`src/rtl/mips_pkg.sv`:
```
// Shared encodings for the MIPS pipeline control slice: ALU codes, opcode/funct values and the
// per-instruction control bundle carried through the stage registers.
package mips_pkg;

    localparam logic [2:0] ALU_AND = 3'b000;
    localparam logic [2:0] ALU_OR  = 3'b001;
    localparam logic [2:0] ALU_ADD = 3'b010;
    localparam logic [2:0] ALU_NOP = 3'b100;
    localparam logic [2:0] ALU_SUB = 3'b110;
    localparam logic [2:0] ALU_SLT = 3'b111;

    localparam logic [5:0] OP_RTYPE = 6'b000000;
    localparam logic [5:0] OP_J     = 6'b000010;
    localparam logic [5:0] OP_JAL   = 6'b000011;
    localparam logic [5:0] OP_BEQ   = 6'b000100;
    localparam logic [5:0] OP_BNE   = 6'b000101;
    localparam logic [5:0] OP_ADDI  = 6'b001000;
    localparam logic [5:0] OP_SLTI  = 6'b001010;
    localparam logic [5:0] OP_ANDI  = 6'b001100;
    localparam logic [5:0] OP_ORI   = 6'b001101;
    localparam logic [5:0] OP_LW    = 6'b100011;
    localparam logic [5:0] OP_SW    = 6'b101011;

    localparam logic [5:0] FN_ADD = 6'b100000;
    localparam logic [5:0] FN_SUB = 6'b100010;
    localparam logic [5:0] FN_AND = 6'b100100;
    localparam logic [5:0] FN_OR  = 6'b100101;
    localparam logic [5:0] FN_SLT = 6'b101010;

    localparam logic [4:0] LINK_REG = 5'd31;

    typedef struct packed {
        logic [2:0] alu_ctrl;
        logic       alu_src;
        logic       branch;
        logic       branch_ne;
        logic       jump;
        logic       link;
        logic       mem_read;
        logic       mem_write;
        logic       mem_to_reg;
        logic       reg_write;
        logic [4:0] dst;
    } ctrl_t;

    localparam int unsigned CTRL_W = $bits(ctrl_t);

    // Bubble: every control low, ALU idle, no destination.
    localparam ctrl_t CTRL_BUBBLE = {ALU_NOP, 9'b0, 5'd0};

endpackage

```
`src/rtl/ctrl_decode.sv`:
```
// Combinational ID-stage decoder: control bundle, illegal flag and source-register usage.
// Optional opcodes (ORI, SLTI, BNE, JAL) are only legal when EXT_ISA is non-zero.
module ctrl_decode
    import mips_pkg::*;
#(
    parameter int EXT_ISA = 0
) (
    input  logic [5:0]        i_opcode,
    input  logic [5:0]        i_funct,
    input  logic [4:0]        i_rt,
    input  logic [4:0]        i_rd,
    output logic [CTRL_W-1:0] o_ctrl,
    output logic              o_illegal,
    output logic              o_rs_used,
    output logic              o_rt_used
);

    localparam bit EXT_ON = (EXT_ISA != 0);

    ctrl_t w_ctrl;
    logic  w_illegal;

    always_comb begin
        w_ctrl    = CTRL_BUBBLE;
        w_illegal = 1'b0;
        case (i_opcode)
            OP_RTYPE: begin
                w_ctrl.reg_write = 1'b1;
                w_ctrl.dst       = i_rd;
                case (i_funct)
                    FN_ADD:  w_ctrl.alu_ctrl = ALU_ADD;
                    FN_SUB:  w_ctrl.alu_ctrl = ALU_SUB;
                    FN_AND:  w_ctrl.alu_ctrl = ALU_AND;
                    FN_OR:   w_ctrl.alu_ctrl = ALU_OR;
                    FN_SLT:  w_ctrl.alu_ctrl = ALU_SLT;
                    default: w_illegal = 1'b1;
                endcase
            end
            OP_ADDI, OP_ANDI, OP_ORI, OP_SLTI: begin
                w_ctrl.alu_src   = 1'b1;
                w_ctrl.reg_write = 1'b1;
                w_ctrl.dst       = i_rt;
                case (i_opcode)
                    OP_ADDI: w_ctrl.alu_ctrl = ALU_ADD;
                    OP_ANDI: w_ctrl.alu_ctrl = ALU_AND;
                    OP_ORI:  w_ctrl.alu_ctrl = ALU_OR;
                    default: w_ctrl.alu_ctrl = ALU_SLT;
                endcase
                if (!EXT_ON && (i_opcode == OP_ORI || i_opcode == OP_SLTI)) begin
                    w_illegal = 1'b1;
                end
            end
            OP_LW: begin
                w_ctrl.alu_src    = 1'b1;
                w_ctrl.alu_ctrl   = ALU_ADD;
                w_ctrl.mem_read   = 1'b1;
                w_ctrl.mem_to_reg = 1'b1;
                w_ctrl.reg_write  = 1'b1;
                w_ctrl.dst        = i_rt;
            end
            OP_SW: begin
                w_ctrl.alu_src   = 1'b1;
                w_ctrl.alu_ctrl  = ALU_ADD;
                w_ctrl.mem_write = 1'b1;
            end
            OP_BEQ, OP_BNE: begin
                w_ctrl.branch    = 1'b1;
                w_ctrl.branch_ne = (i_opcode == OP_BNE);
                w_ctrl.alu_ctrl  = ALU_SUB;
                if (!EXT_ON && i_opcode == OP_BNE) begin
                    w_illegal = 1'b1;
                end
            end
            OP_J: begin
                w_ctrl.jump = 1'b1;
            end
            OP_JAL: begin
                w_ctrl.jump      = 1'b1;
                w_ctrl.link      = 1'b1;
                w_ctrl.reg_write = 1'b1;
                w_ctrl.dst       = LINK_REG;
                w_illegal        = !EXT_ON;
            end
            default: w_illegal = 1'b1;
        endcase
        if (w_illegal) begin
            w_ctrl = CTRL_BUBBLE;
        end
        // $zero is never written, so no stage downstream should see a write to it.
        if (w_ctrl.dst == 5'd0) begin
            w_ctrl.reg_write = 1'b0;
        end
    end

    assign o_ctrl    = w_ctrl;
    assign o_illegal = w_illegal;
    assign o_rs_used = !(i_opcode == OP_J || i_opcode == OP_JAL);
    assign o_rt_used = (i_opcode == OP_RTYPE) || (i_opcode == OP_SW) ||
                       (i_opcode == OP_BEQ) || (i_opcode == OP_BNE);

endmodule

```
`src/rtl/pipe_ctrl_unit.sv`:
```
// Pipeline control: ID/EX, EX/MEM and MEM/WB control registers, load-use stall detection,
// flush handling and a saturating illegal-instruction counter.
module pipe_ctrl_unit
    import mips_pkg::*;
#(
    parameter int EXT_ISA = 0,
    parameter int CNT_W   = 8
) (
    input  logic             clk,
    input  logic             rst,
    input  logic             id_valid,
    input  logic [5:0]       id_opcode,
    input  logic [5:0]       id_funct,
    input  logic [4:0]       id_rs,
    input  logic [4:0]       id_rt,
    input  logic [4:0]       id_rd,
    input  logic             flush,
    output logic             stall,
    output logic [2:0]       ex_alu_ctrl,
    output logic             ex_alu_src,
    output logic             ex_branch,
    output logic             ex_branch_ne,
    output logic             ex_jump,
    output logic             ex_link,
    output logic             ex_mem_read,
    output logic             ex_reg_write,
    output logic [4:0]       ex_dst,
    output logic             mem_mem_read,
    output logic             mem_mem_write,
    output logic             mem_reg_write,
    output logic [4:0]       mem_dst,
    output logic             wb_reg_write,
    output logic             wb_mem_to_reg,
    output logic [4:0]       wb_dst,
    output logic [CNT_W-1:0] illegal_cnt
);

    logic [CTRL_W-1:0] w_dec_raw;
    ctrl_t             w_dec;
    logic              w_illegal;
    logic              w_rs_used;
    logic              w_rt_used;
    logic              w_stall;
    logic              w_accept;
    logic              w_hit_rs;
    logic              w_hit_rt;
    ctrl_t             w_ex_d;

    ctrl_t             r_ex;
    logic              r_mem_mem_read;
    logic              r_mem_mem_write;
    logic              r_mem_mem_to_reg;
    logic              r_mem_reg_write;
    logic [4:0]        r_mem_dst;
    logic              r_wb_reg_write;
    logic              r_wb_mem_to_reg;
    logic [4:0]        r_wb_dst;
    logic [CNT_W-1:0]  r_illegal_cnt;

    ctrl_decode #(
        .EXT_ISA (EXT_ISA)
    ) u_decode (
        .i_opcode  (id_opcode),
        .i_funct   (id_funct),
        .i_rt      (id_rt),
        .i_rd      (id_rd),
        .o_ctrl    (w_dec_raw),
        .o_illegal (w_illegal),
        .o_rs_used (w_rs_used),
        .o_rt_used (w_rt_used)
    );

    assign w_dec = w_dec_raw;

    // Load in EX whose destination feeds the ID instruction: hold one cycle so it can forward.
    assign w_hit_rs = w_rs_used && (r_ex.dst == id_rs);
    assign w_hit_rt = w_rt_used && (r_ex.dst == id_rt);
    assign w_stall  = id_valid && !flush && r_ex.mem_read && (r_ex.dst != 5'd0) &&
                      (w_hit_rs || w_hit_rt);
    assign w_accept = id_valid && !w_stall && !flush;
    assign w_ex_d   = w_accept ? w_dec : CTRL_BUBBLE;

    always_ff @(posedge clk or posedge rst) begin
        if (rst) begin
            r_ex             <= CTRL_BUBBLE;
            r_mem_mem_read   <= 1'b0;
            r_mem_mem_write  <= 1'b0;
            r_mem_mem_to_reg <= 1'b0;
            r_mem_reg_write  <= 1'b0;
            r_mem_dst        <= 5'd0;
            r_wb_reg_write   <= 1'b0;
            r_wb_mem_to_reg  <= 1'b0;
            r_wb_dst         <= 5'd0;
        end else begin
            r_ex             <= w_ex_d;
            r_mem_mem_read   <= r_ex.mem_read;
            r_mem_mem_write  <= r_ex.mem_write;
            r_mem_mem_to_reg <= r_ex.mem_to_reg;
            r_mem_reg_write  <= r_ex.reg_write;
            r_mem_dst        <= r_ex.dst;
            r_wb_reg_write   <= r_mem_reg_write;
            r_wb_mem_to_reg  <= r_mem_mem_to_reg;
            r_wb_dst         <= r_mem_dst;
        end
    end

    always_ff @(posedge clk or posedge rst) begin
        if (rst) begin
            r_illegal_cnt <= '0;
        end else if (w_accept && w_illegal && (r_illegal_cnt != {CNT_W{1'b1}})) begin
            r_illegal_cnt <= r_illegal_cnt + CNT_W'(1);
        end
    end

    assign stall         = w_stall;
    assign ex_alu_ctrl   = r_ex.alu_ctrl;
    assign ex_alu_src    = r_ex.alu_src;
    assign ex_branch     = r_ex.branch;
    assign ex_branch_ne  = r_ex.branch_ne;
    assign ex_jump       = r_ex.jump;
    assign ex_link       = r_ex.link;
    assign ex_mem_read   = r_ex.mem_read;
    assign ex_reg_write  = r_ex.reg_write;
    assign ex_dst        = r_ex.dst;
    assign mem_mem_read  = r_mem_mem_read;
    assign mem_mem_write = r_mem_mem_write;
    assign mem_reg_write = r_mem_reg_write;
    assign mem_dst       = r_mem_dst;
    assign wb_reg_write  = r_wb_reg_write;
    assign wb_mem_to_reg = r_wb_mem_to_reg;
    assign wb_dst        = r_wb_dst;
    assign illegal_cnt   = r_illegal_cnt;

endmodule

```
`config.mk`:
```
export PLATFORM = ihp-sg13g2
export DESIGN_NAME = pipe_ctrl_unit
export DESIGN_NICKNAME = d
export VERILOG_FILES = /design/src/rtl/mips_pkg.sv /design/src/rtl/ctrl_decode.sv /design/src/rtl/pipe_ctrl_unit.sv
export SDC_FILE = /design/constraint.sdc
export NUM_CORES = 1
export LEC_CHECK = 0
export ABC_AREA = 0
export BUFFER_PORTS_ARGS = -buffer_cell sg13g2_buf_4
export CAP_MARGIN = 20
export CORE_ASPECT_RATIO = 2
export CORE_MARGIN = 30
export CORE_UTILIZATION = 42
export CTS_BUF_LIST = sg13g2_buf_8
export DETAILED_ROUTE_END_ITERATION = 6
export GPL_TIMING_DRIVEN = 0
export PLACE_DENSITY_LB_ADDON = 0.25
export SYNTH_ARGS = -nofsm -noshare
export SYNTH_HDL_FRONTEND = slang
export SYNTH_HIERARCHICAL = 1
export SYNTH_SLANG_ARGS = --single-unit
```
`constraint.sdc`:
```
create_clock -name clk -period 2.3 [get_ports clk]
set_clock_uncertainty 0.15 [all_clocks]
set_input_delay 0.115 -clock clk [delete_from_list [all_inputs] [get_ports clk]]
set_output_delay 0.115 -clock clk [all_outputs]
set_load 0.005 [all_outputs]
```
==> results of run 1 <==
[cells in the final DEF, fill, tap and decap left out, types with 4 or more instances in the layout]
| cell | count |
|---|---|
| o21ai_1 | 9 |
| nand2_1 | 9 |
| nor2_1 | 8 |
| xor2_1 | 10 |
| inv_1 | 16 |
| buf_1 | 25 |
| nor2_2 | 7 |
| buf_4 | 68 |
| nand3_1 | 4 |
| nor4_1 | 4 |
| a21oi_1 | 4 |
| dfrbpq_1 | 41 |
| a22oi_1 | 5 |
| nor3_1 | 7 |
| and2_1 | 21 |
| nand4_1 | 4 |
| a221oi_1 | 5 |
| buf_8 | 13 |
| nand2b_1 | 6 |
[per-layer routing]
layer	global-route usage [%]	vias to the layer above	wire, um
Metal1	-	898	-
Metal3	6.158	33	2922
Metal5	0	-	0
Metal4	0	0	111
Metal2	14.02	663	5119
[final timing paths]
check	endpoint	startpoint
max in group asynchronous	ex_reg_write$_DFF_PP0_	rst
min in group asynchronous	ex_dst[1]$_DFF_PP0_	rst
min reg2reg	mem_mem_write$_DFF_PP0_	r_ex[7]$_DFF_PP0_
min	mem_mem_write$_DFF_PP0_	r_ex[7]$_DFF_PP0_
max	illegal_cnt[6]$_DFFE_PP0P_	id_opcode[4]
max reg2reg	ex_alu_ctrl[1]$_DFF_PP0_	ex_dst[2]$_DFF_PP0_
[logic make-up after synthesis]
family / count (synthesis)
AOI/OAI and AO/OA: 28
xor gates and xnor gates: 13
buffers and inverters: 25
DFF: 41
muxes: 3
other: 1
and+or+nand+nor: 88
[layout make-up]
cell class              instances  area, um^2
multi-input cells             132        1439
inverters                       9       48.99
clock inverters                 7       38.10
tie cells                       2       14.52
plain buffers                  16       181.4
fillers                       458        3427
flip-flops and latches         41        2009
clock buffers                   9       212.3
repair buffers                 81        1081
[power by group through the flow]
stage / clock, W / sequential, W / combinational [W]
after global placement: 0 / 0.00109 / 0.000218
final: 0.000476 / 0.00108 / 0.000220
after global routing: 0.000515 / 0.00109 / 0.000245
after floorplan: 0 / 0.00108 / 0.0000978
after detailed placement: 0 / 0.00109 / 0.000225
after CTS: 0.000487 / 0.00108 / 0.000226
[metrics by stage]
stage,worst slack [ps],total power (W)
after floorplan,724.4,0.001177
after global placement,514.9,0.001306
after detailed placement,6.070,0.001313
after CTS,186.0,0.001794
after global routing,33.44,0.001846
final,175.4,0.001775
[worst register-to-register path: cells and delay by family, from the launching register on]
family                 cells  stage delay (ps)
and+or+nand+nor            4              580
buffers and inverters      3              410
DFF                        1              240
AOI/OAI and AO/OA          1              150
==> metrics, run 1 <==
status=finished clean; largest net degree at the start of global routing=9; hold_ws=41.64 ps; Chip Width=126.2 um; CTS root buf=buf_8; site row count=34; Iter 0 DRT Violations=125; clock buffer depth=2; DIE AREA=0.02430 mm^2; post-synthesis mux area share=1.477%; pins over their fanout limit=0; post-DR wirelength/cell=27.45 um; Synth area leaders=dfrbpq_1 55%, and2_1 5.2%, xor2_1 3.9%; antenna-violating nets left=0; Seq/Total Area, Yosys=54.51%; nature of the critical path endpoint=flop; max reg flops=8; Total GRT Usage=4.811%; Final Max Slew Viols=0; combinational family with the most area after synthesis=simple AND/OR/NAND/NOR gates; Tap Count=0; # diodes=0; crit path max fanout=8; Worst path most repeated cell=buf_1; Synth Cell Area=0.003685 mm^2; cell taking the most area after synthesis=dfrbpq_1; Synth Register Bits=between 40 and 50; die height=between 150 and 200 um; DP Area=0.004774 mm^2; r2r worst-path depth=8; critical path depth=15; share of cells above drive strength 1=33.00%; most common flop cell mapped by yosys=dfrbpq_1; Port Buffers=68; final period utilization=slightly above 90%; wirelength, routed=8154 um; # DRC=0; Post-Place Cells=between 200 and 300; Starting Density=between 40% and 50%; post-route minimum period=about 2100 ps; Sink Count=41; core area=0.008451 mm^2; dpl hpwl=roughly 7000 um; type of the worst min-delay path=flop to flop; Final Util=59.45%; Worst path max stage delay=~200 ps; I/O pins=70; final-report hold violation count=0; via count=1594; Synth top cells by count=41 x dfrbpq_1, 21 x and2_1, 12 x buf_1, 10 x xor2_1; TritonCTS clock tree=built; Post-Layout Cell Count=297; Mapped Cells=199; most common cell in the netlist=dfrbpq_1; combinational power share=about an eighth; Clock Latency Late Sink=170 ps; post-synthesis simple-gate area fraction=23.93%; Yosys top cell area share=54.51%; CTS Buf Count=9; Int Pwr=0.001468 W; final setup fails=0; worst path cell trace=buf_4 -> buf_1 -> nor4_2 -> and2_1 -> buf_8 -> buf_1 -> and2_1 -> or4_1 -> buf_8 -> buf_1 -> nand2_1 -> or2_1 -> buf_1 -> nor4_1 -> mux2_1; Setup CP Type=input pin to flop; Clock Power Share=26.8%; first-pass GRT wire length=12120 um; CP arrival=2030 ps; Final nets=between 300 and 400; static leakage=250.6 nW; Max-Cap Viols=0; post_cts resized=0; RePlAce Congestion=0.5387; Net Switching=0.0003070 W; slew margin rel.=89.84%; compound-cell area share of the yosys netlist=approximately 8.5%; post-synthesis cell type count=32; Critical Path Source Type=input pin; P&R area growth vs syn=36.34%; CP required=2200 ps; Total Neg Setup Slack=0 ps; Mean Syn Cell Area=18.52 um^2; clock-pin slew on the worst setup and hold paths=30 ps; initial antenna violation count=0; Slowest cell on crit path=mux2_1; hold_buf cts=0; peak supply drop=2.453 mV; H-Tree Depth=3; Crit path buffers/inverters=7; r2r setup slk=about 660 ps; vias per cell=5.367; XOR/XNOR Fraction of Synth Area=5.121%; DR pass1 iterations=4; Post-CTS Setup Bufs=0; Least-Margin Pin Slew=254.9 ps; Net Sw Frac=between 15 and 20%; post-route cell area=roughly 0.005 mm^2; gr ovfl total=0; CP delay by family, top=simple AND/OR/NAND/NOR gates; RSZ-0062 raised after global routing=no; Reg power frac=60.8%; PwrDens=353.3 mW/mm^2; Yosys warnings=4; vias in the first global route=1619; Min-Delay Path Depth=0; fmax=470.7 MHz
(Power assumes the default switching activity.)
==> inputs of run 2 (changes only) <==
Settings changed: CELL_PAD_IN_SITES_DETAIL_PLACEMENT from default to 1, CELL_PAD_IN_SITES_GLOBAL_PLACEMENT from default to 1.
==> run 2 against run 1 <==
Total power grew 1.2%. Core utilization rose by 0.11 points. Largest cell class unchanged. Largest power group unchanged. Die area unchanged.
==> metrics, run 2 (synthesis gave the netlist of run 1 again) <==
status=finished clean; Critical Path Source Type=input pin; clock buffer depth=2 (unchanged); most common cell after layout, fill and taps aside=buf_4; Iter 0 DRT Violations=96 (-23%); first-pass GRT wire length=13370 um (+10%); wirelength, routed=9116 um (+12%); vias in the first global route=1744 (+7.7%); DR pass1 iterations=4 (unchanged); post-route cell area=0.005033 mm^2 (+0.18%); max reg flops=8 (unchanged); peak supply drop=1.646 mV (-33%); crit path max fanout=8 (unchanged); pins over their fanout limit=0 (unchanged); CP required=2200 ps (about the same); type of the worst min-delay path=flop to flop; RSZ-0062 raised after global routing=no; post_cts resized=0 (unchanged); Max Used Layer=Metal4; dpl hpwl=7792 um (+12%); I/O pins=70 (unchanged); most frequent cells in the layout=68 x buf_4, 41 x dfrbpq_1, 24 x buf_1; static leakage=220.4 nW (-12%); Metal4 wire length=342 um (+210%); share of cells above drive strength 1=33.00% (unchanged); CTS Buf Count=9 (unchanged); Final WS setup=134.7 ps (-40.74 ps); Starting Density=43.60% (unchanged); core area=0.008451 mm^2 (unchanged); Tap Count=0 (unchanged); Setup WS pre-CTS=-33.91 ps (-39.98 ps); initial antenna violation count=0 (unchanged); Final Max Slew Viols=0 (unchanged); via count=1702 (+6.8%); die height=192.5 um (unchanged); nature of the critical path endpoint=flop; site row count=34 (unchanged); CP arrival=2070 ps (+40 ps); PwrDens=356.9 mW/mm^2 (+1.0%); WL Metal3=3245 um (+11%); post-route minimum period=2165 ps (+40.74 ps); Chip Width=126.2 um (unchanged); Metal2 Routed Length=5528 um (+8.0%); # DRC=0 (unchanged); post-DR wirelength/cell=30.69 um (+12%); largest net degree at the start of global routing=9 (unchanged); Least-Margin Pin Slew=231.6 ps (-23.29 ps); Post-Layout Cell Count=297 (unchanged); vias per cell=5.731 (+6.8%); Post-CTS Setup Bufs=0 (unchanged); # diodes=0 (unchanged); final period utilization=94.15% (+1.8 points); Layout fillers=557 (+22%); Clock Latency Late Sink=170 ps (about the same); DP Area=0.004766 mm^2 (-0.15%); antenna-violating nets left=0 (unchanged); Final Util=59.55% (+0.11 points); Setup CP Type=input pin to flop; slew margin rel.=90.76% (+0.93 points); RePlAce Congestion=0.5604 (+4.0%); TritonCTS clock tree=built; r2r worst-path depth=8 (unchanged); Sink Count=41 (unchanged); DIE AREA=0.02430 mm^2 (unchanged); Min-Delay Path Depth=0 (unchanged); Post-Place Cells=280 (-0.36%); clock-pin slew on the worst setup and hold paths=30 ps (about the same); final-report hold violation count=0 (unchanged); H-Tree Depth=3 (unchanged); fmax=461.8 MHz (-1.9%); CTS root buf=buf_8; Max-Cap Viols=0 (unchanged); P&R area growth vs syn=36.58%; final setup fails=0 (unchanged); Total GRT Usage=5.337% (+0.53 points); gr ovfl total=0 (unchanged); Final nets=323 (unchanged); Port Buffers=68 (unchanged)
run 2: per-layer routing:
metal   vias up  global-route usage, %
Metal5        -                      0
Metal1      903                      -
Metal4        0                 0.3287
Metal3       38                  6.659
Metal2      761                  15.45
run 2: final timing paths:
check / startpoint / endpoint / slack (ps)
worst max-delay path: id_opcode[4] / illegal_cnt[6]$_DFFE_PP0P_ / 130
worst min-delay path: r_ex[6]$_DFF_PP0_ / r_mem_mem_to_reg$_DFF_PP0_ / 40
worst max register to register: ex_dst[2]$_DFF_PP0_ / ex_mem_read$_DFF_PP0_ / 570
worst min register to register: r_ex[6]$_DFF_PP0_ / r_mem_mem_to_reg$_DFF_PP0_ / 40
max in group asynchronous: rst / mem_mem_read$_DFF_PP0_ / 1180
min in group asynchronous: rst / ex_dst[2]$_DFF_PP0_ / 240
run 2: critical path, cell delays in order:
cell	delay, ps
buf_4	60
buf_1	150
nor4_2	160
and2_1	140
buf_8	80
buf_1	140
and2_1	130
or4_1	100
buf_8	80
buf_1	190
nand2_1	100
or2_1	110
buf_1	120
nor4_1	180
mux2_1	210
run 2: power breakdown:
group / internal (W) / switching [W] / total (W)
Sequential: 0.00104 / 0.0000381 / 0.00108
Combinational: 0.000131 / 0.0000990 / 0.000230
Clock: 0.000296 / 0.000190 / 0.000487
run 2: final cells by class:
class	count	area [um^2]	area share, %
sequential	41	2009	39.91
multi-input combinational	132	1439	28.59
timing repair buffer	81	1090	21.67
clock buffer	9	212.3	4.218
buffer	16	181.4	3.605
inverter	9	48.99	0.9733
clock inverter	7	38.10	0.7570
tie	2	14.52	0.2884
run 2: repair_timing:
item | CTS | global route
hold buffers | 1 | 0
endpoints found under the setup margin | 0 | 0
hold endpoints to repair | 1 | 0
run 2: stage by stage:
step	setup TNS, ps	hold WS [ps]	total power [W]
2_1_floorplan	0	33.58	0.001177
3_3_place_gp	0	34.59	0.001308
3_5_place_dp	-33.91	34.77	0.001318
4_1_cts	0	39.53	0.001806
5_1_grt	0	44.54	0.001859
6_report	0	39.30	0.001796
==> inputs of run 3 (changes only) <==
Settings changed: SYNTH_HIERARCHICAL 1 to default.
==> run 3 against run 2 <==
Synthesized cell count fell by 9.5%. Cell count down 8.4%. Die area is 7.1% lower. Maximum frequency rose by 13%. Hold slack better by 3.0 ps. Worst setup slack gained 250 ps. Via count down 6.8%. Critical path depth fell by 7. Sequential share of layout area down 0.20 points. Count of clock-buffer cells in the layout unchanged. Routed wire length down 6.4%. Area after synthesis decreased by 12%.
==> metrics, run 3 <==
post-DR wirelength/cell=31.37 um (+2.2%); DIE AREA=0.02258 mm^2 (-7.1%); Port Buffers=67 (-1.5%); post-synthesis cell type count=29 (-9.4%); site row count=32 (-5.9%); Hold Startpoint=id_rt[4]; fmax=522.9 MHz (+13%); vias per cell=5.831 (+1.7%); wirelength, routed=8533 um (-6.4%); area occupied by multi-input gates=0.001256 mm^2 (-13%); post-route minimum period=1912 ps (-253.0 ps); Synth area leaders=dfrbpq_1 56%, xnor2_1 5.8%, buf_1 2.9%; RSZ-0062 raised after global routing=no; CP arrival=1810 ps (-260 ps); RePlAce Congestion=0.5457 (-2.6%); Critical Path Source Type=flop; Reg-to-Reg End=illegal_cnt[5]$_DFFE_PP0P_; Final nets=302 (-6.5%); slew margin rel.=82.57% (-8.2 points); Synth Register Bits=37 (-9.8%); CP required=2190 ps (about the same); Tap Count=0 (unchanged); r2r worst-path depth=8 (unchanged); # DRC=0 (unchanged); Setup CP Type=flop to flop; PwrDens=355.0 mW/mm^2 (-0.50%); Layout fillers=482 (-13%); final-report hold violation count=0 (unchanged); pins over their fanout limit=0 (unchanged); Metal2 Routed Length=5321 um (-3.7%); Final Power=0.001621 W (-9.8%); gr ovfl total=0 (unchanged); antenna-violating nets left=0 (unchanged); WL Metal3=3155 um (-2.8%); vias in the first global route=1657 (-5.0%); Min-Delay Path Depth=3 (+3); final period utilization=83.14% (-11 points); most common cell after layout, fill and taps aside=buf_4; CTS Buf Count=9 (unchanged); Synth top cells by count=37 x dfrbpq_1, 13 x buf_1, 13 x xnor2_1, 11 x nor2_1, 10 x o21ai_1; Setup WS pre-CTS=353.5 ps (+387.4 ps); most common flop cell mapped by yosys=dfrbpq_1; Mean Syn Cell Area=18.11 um^2 (-2.2%); I/O pins=70 (unchanged); die height=184.6 um (-4.1%); Yosys top cell area share=55.60% (+1.1 points); first-pass GRT wire length=12400 um (-7.3%); status=finished clean; Post-CTS Setup Bufs=0 (unchanged); dpl hpwl=7087 um (-9.1%); # diodes=0 (unchanged); Clock Latency Late Sink=170 ps (about the same); Metal4 wire length=56 um (-84%); r2r setup slk=390 ps (-180 ps); most frequent cells in the layout=69 x buf_4, 37 x dfrbpq_1, 24 x buf_1; hold worst-path end=ex_dst[4]$_DFF_PP0_; crit path max fanout=8 (unchanged); via count=1586 (-6.8%); clock buffer depth=2 (unchanged); TritonCTS clock tree=built; largest net degree at the start of global routing=9 (unchanged); register area=0.001813 mm^2 (-9.8%); cell taking the most area after synthesis=dfrbpq_1; core area=0.007490 mm^2 (-11%); DR pass1 iterations=4 (unchanged); Final WS setup=387.7 ps (+253.0 ps); Seq/Total Area, Yosys=55.60% (+1.1 points); Max-Cap Viols=0 (unchanged); H-Tree Depth=3 (unchanged); CTS root buf=buf_8; Least-Margin Pin Slew=437.1 ps (+205.5 ps); Starting Density=43.53% (-0.070 points); Chip Width=122.3 um (-3.1%); clock-pin slew on the worst setup and hold paths=30 ps (about the same); Mapped Cells=180 (-9.5%); peak supply drop=2.625 mV (+59%); initial antenna violation count=0 (unchanged); Yosys warnings=1 (-3); Sink Count=37 (-9.8%); static leakage=190.3 nW (-14%); worst r2r src=ex_dst[0]$_DFF_PP0_; most common cell in the netlist=dfrbpq_1; Synth Cell Area=0.003260 mm^2 (-12%); P&R area growth vs syn=40.01%; Final Max Slew Viols=0 (unchanged); final setup fails=0 (unchanged); Total GRT Usage=5.319% (-0.018 points); Iter 0 DRT Violations=87 (-9.4%); max reg flops=8 (unchanged); Total Neg Setup Slack=0 ps (unchanged); type of the worst min-delay path=input pin to flop; share of cells above drive strength 1=30.51% (-2.5 points); nature of the critical path endpoint=flop
## run 3: repair_timing
item | 4_1_cts | 5_1_grt
endpoints found under the hold margin | 1 | 0
gates resized for setup | 0 | 0
endpoints found under the setup margin | 0 | 0
hold buffers | 1 | 0
## run 3: cell families after synthesis
kind of cell    share of synthesized area [%]
xor+xnor                                7.123
mux                                    0.5565
buf+inv                                 5.676
other cells                            0.2226
compound gates                          8.566
simple gates                            22.26
flops                                   55.60
## run 3: how the worst max path moves through the flow
stage                                    from                          to  slack, ps  cells past startpoint
after CTS                 ex_dst[0]$_DFF_PP0_  illegal_cnt[5]$_DFFE_PP0P_        390                      8
after global routing      ex_dst[0]$_DFF_PP0_  illegal_cnt[5]$_DFFE_PP0P_        250                      8
after floorplan           ex_dst[3]$_DFF_PP0_  illegal_cnt[1]$_DFFE_PP0P_        870                      7
after global placement           id_opcode[5]  illegal_cnt[1]$_DFFE_PP0P_        590                      8
after detailed placement         id_opcode[2]  illegal_cnt[4]$_DFFE_PP0P_        350                     10
final                     ex_dst[0]$_DFF_PP0_  illegal_cnt[5]$_DFFE_PP0P_        390                      8
## run 3: power by group
part	internal [W]	switching, W
combinational	0.000112	0.0000825
sequential	0.000938	0.0000364
clock	0.000290	0.000161
total	0.00134	0.000280
## run 3: critical path, stage by stage (launching register included)
cell,delay (ps)
dfrbpq_1,220
or4_1,230
o21ai_1,130
a21oi_1,80
a221oi_1,310
buf_2,170
buf_1,180
nand4_1,180
xnor2_1,130
## run 3: layer usage
layer,up-vias,track usage (%),share of wire (%)
Metal2,725,15.46,62
Metal3,21,6.745,37
Metal4,0,0,0.66
Metal5,-,0,0
Metal1,840,-,-
## run 3: cell type report
| class | instances | share of cell area, % |
|---|---|---|
| Buffer | 17 | 3.100 |
| Multi-Input combinational cell | 117 | 27.50 |
| Clock buffer | 9 | 4.650 |
| Inverter | 8 | 0.9539 |
| Timing Repair Buffer | 79 | 23.41 |
| Clock inverter | 3 | 0.3577 |
| Sequential cell | 37 | 39.71 |
| Tie cell | 2 | 0.3180 |
## run 3: per-stage QoR
stage / utilization (%) / hold WS (ps) / cell area (um^2) / cells
finish: 60.95 / 42.29 / 4565 / 272
global route: 60.95 / 46.67 / 4565 / 272
CTS: 60.95 / 31.62 / 4565 / 272
detailed placement: 57.68 / 39.83 / 4320 / 259
global placement: 56.61 / 36.90 / 4240 / 248
floorplan: - / 23.21 / 3268 / 181
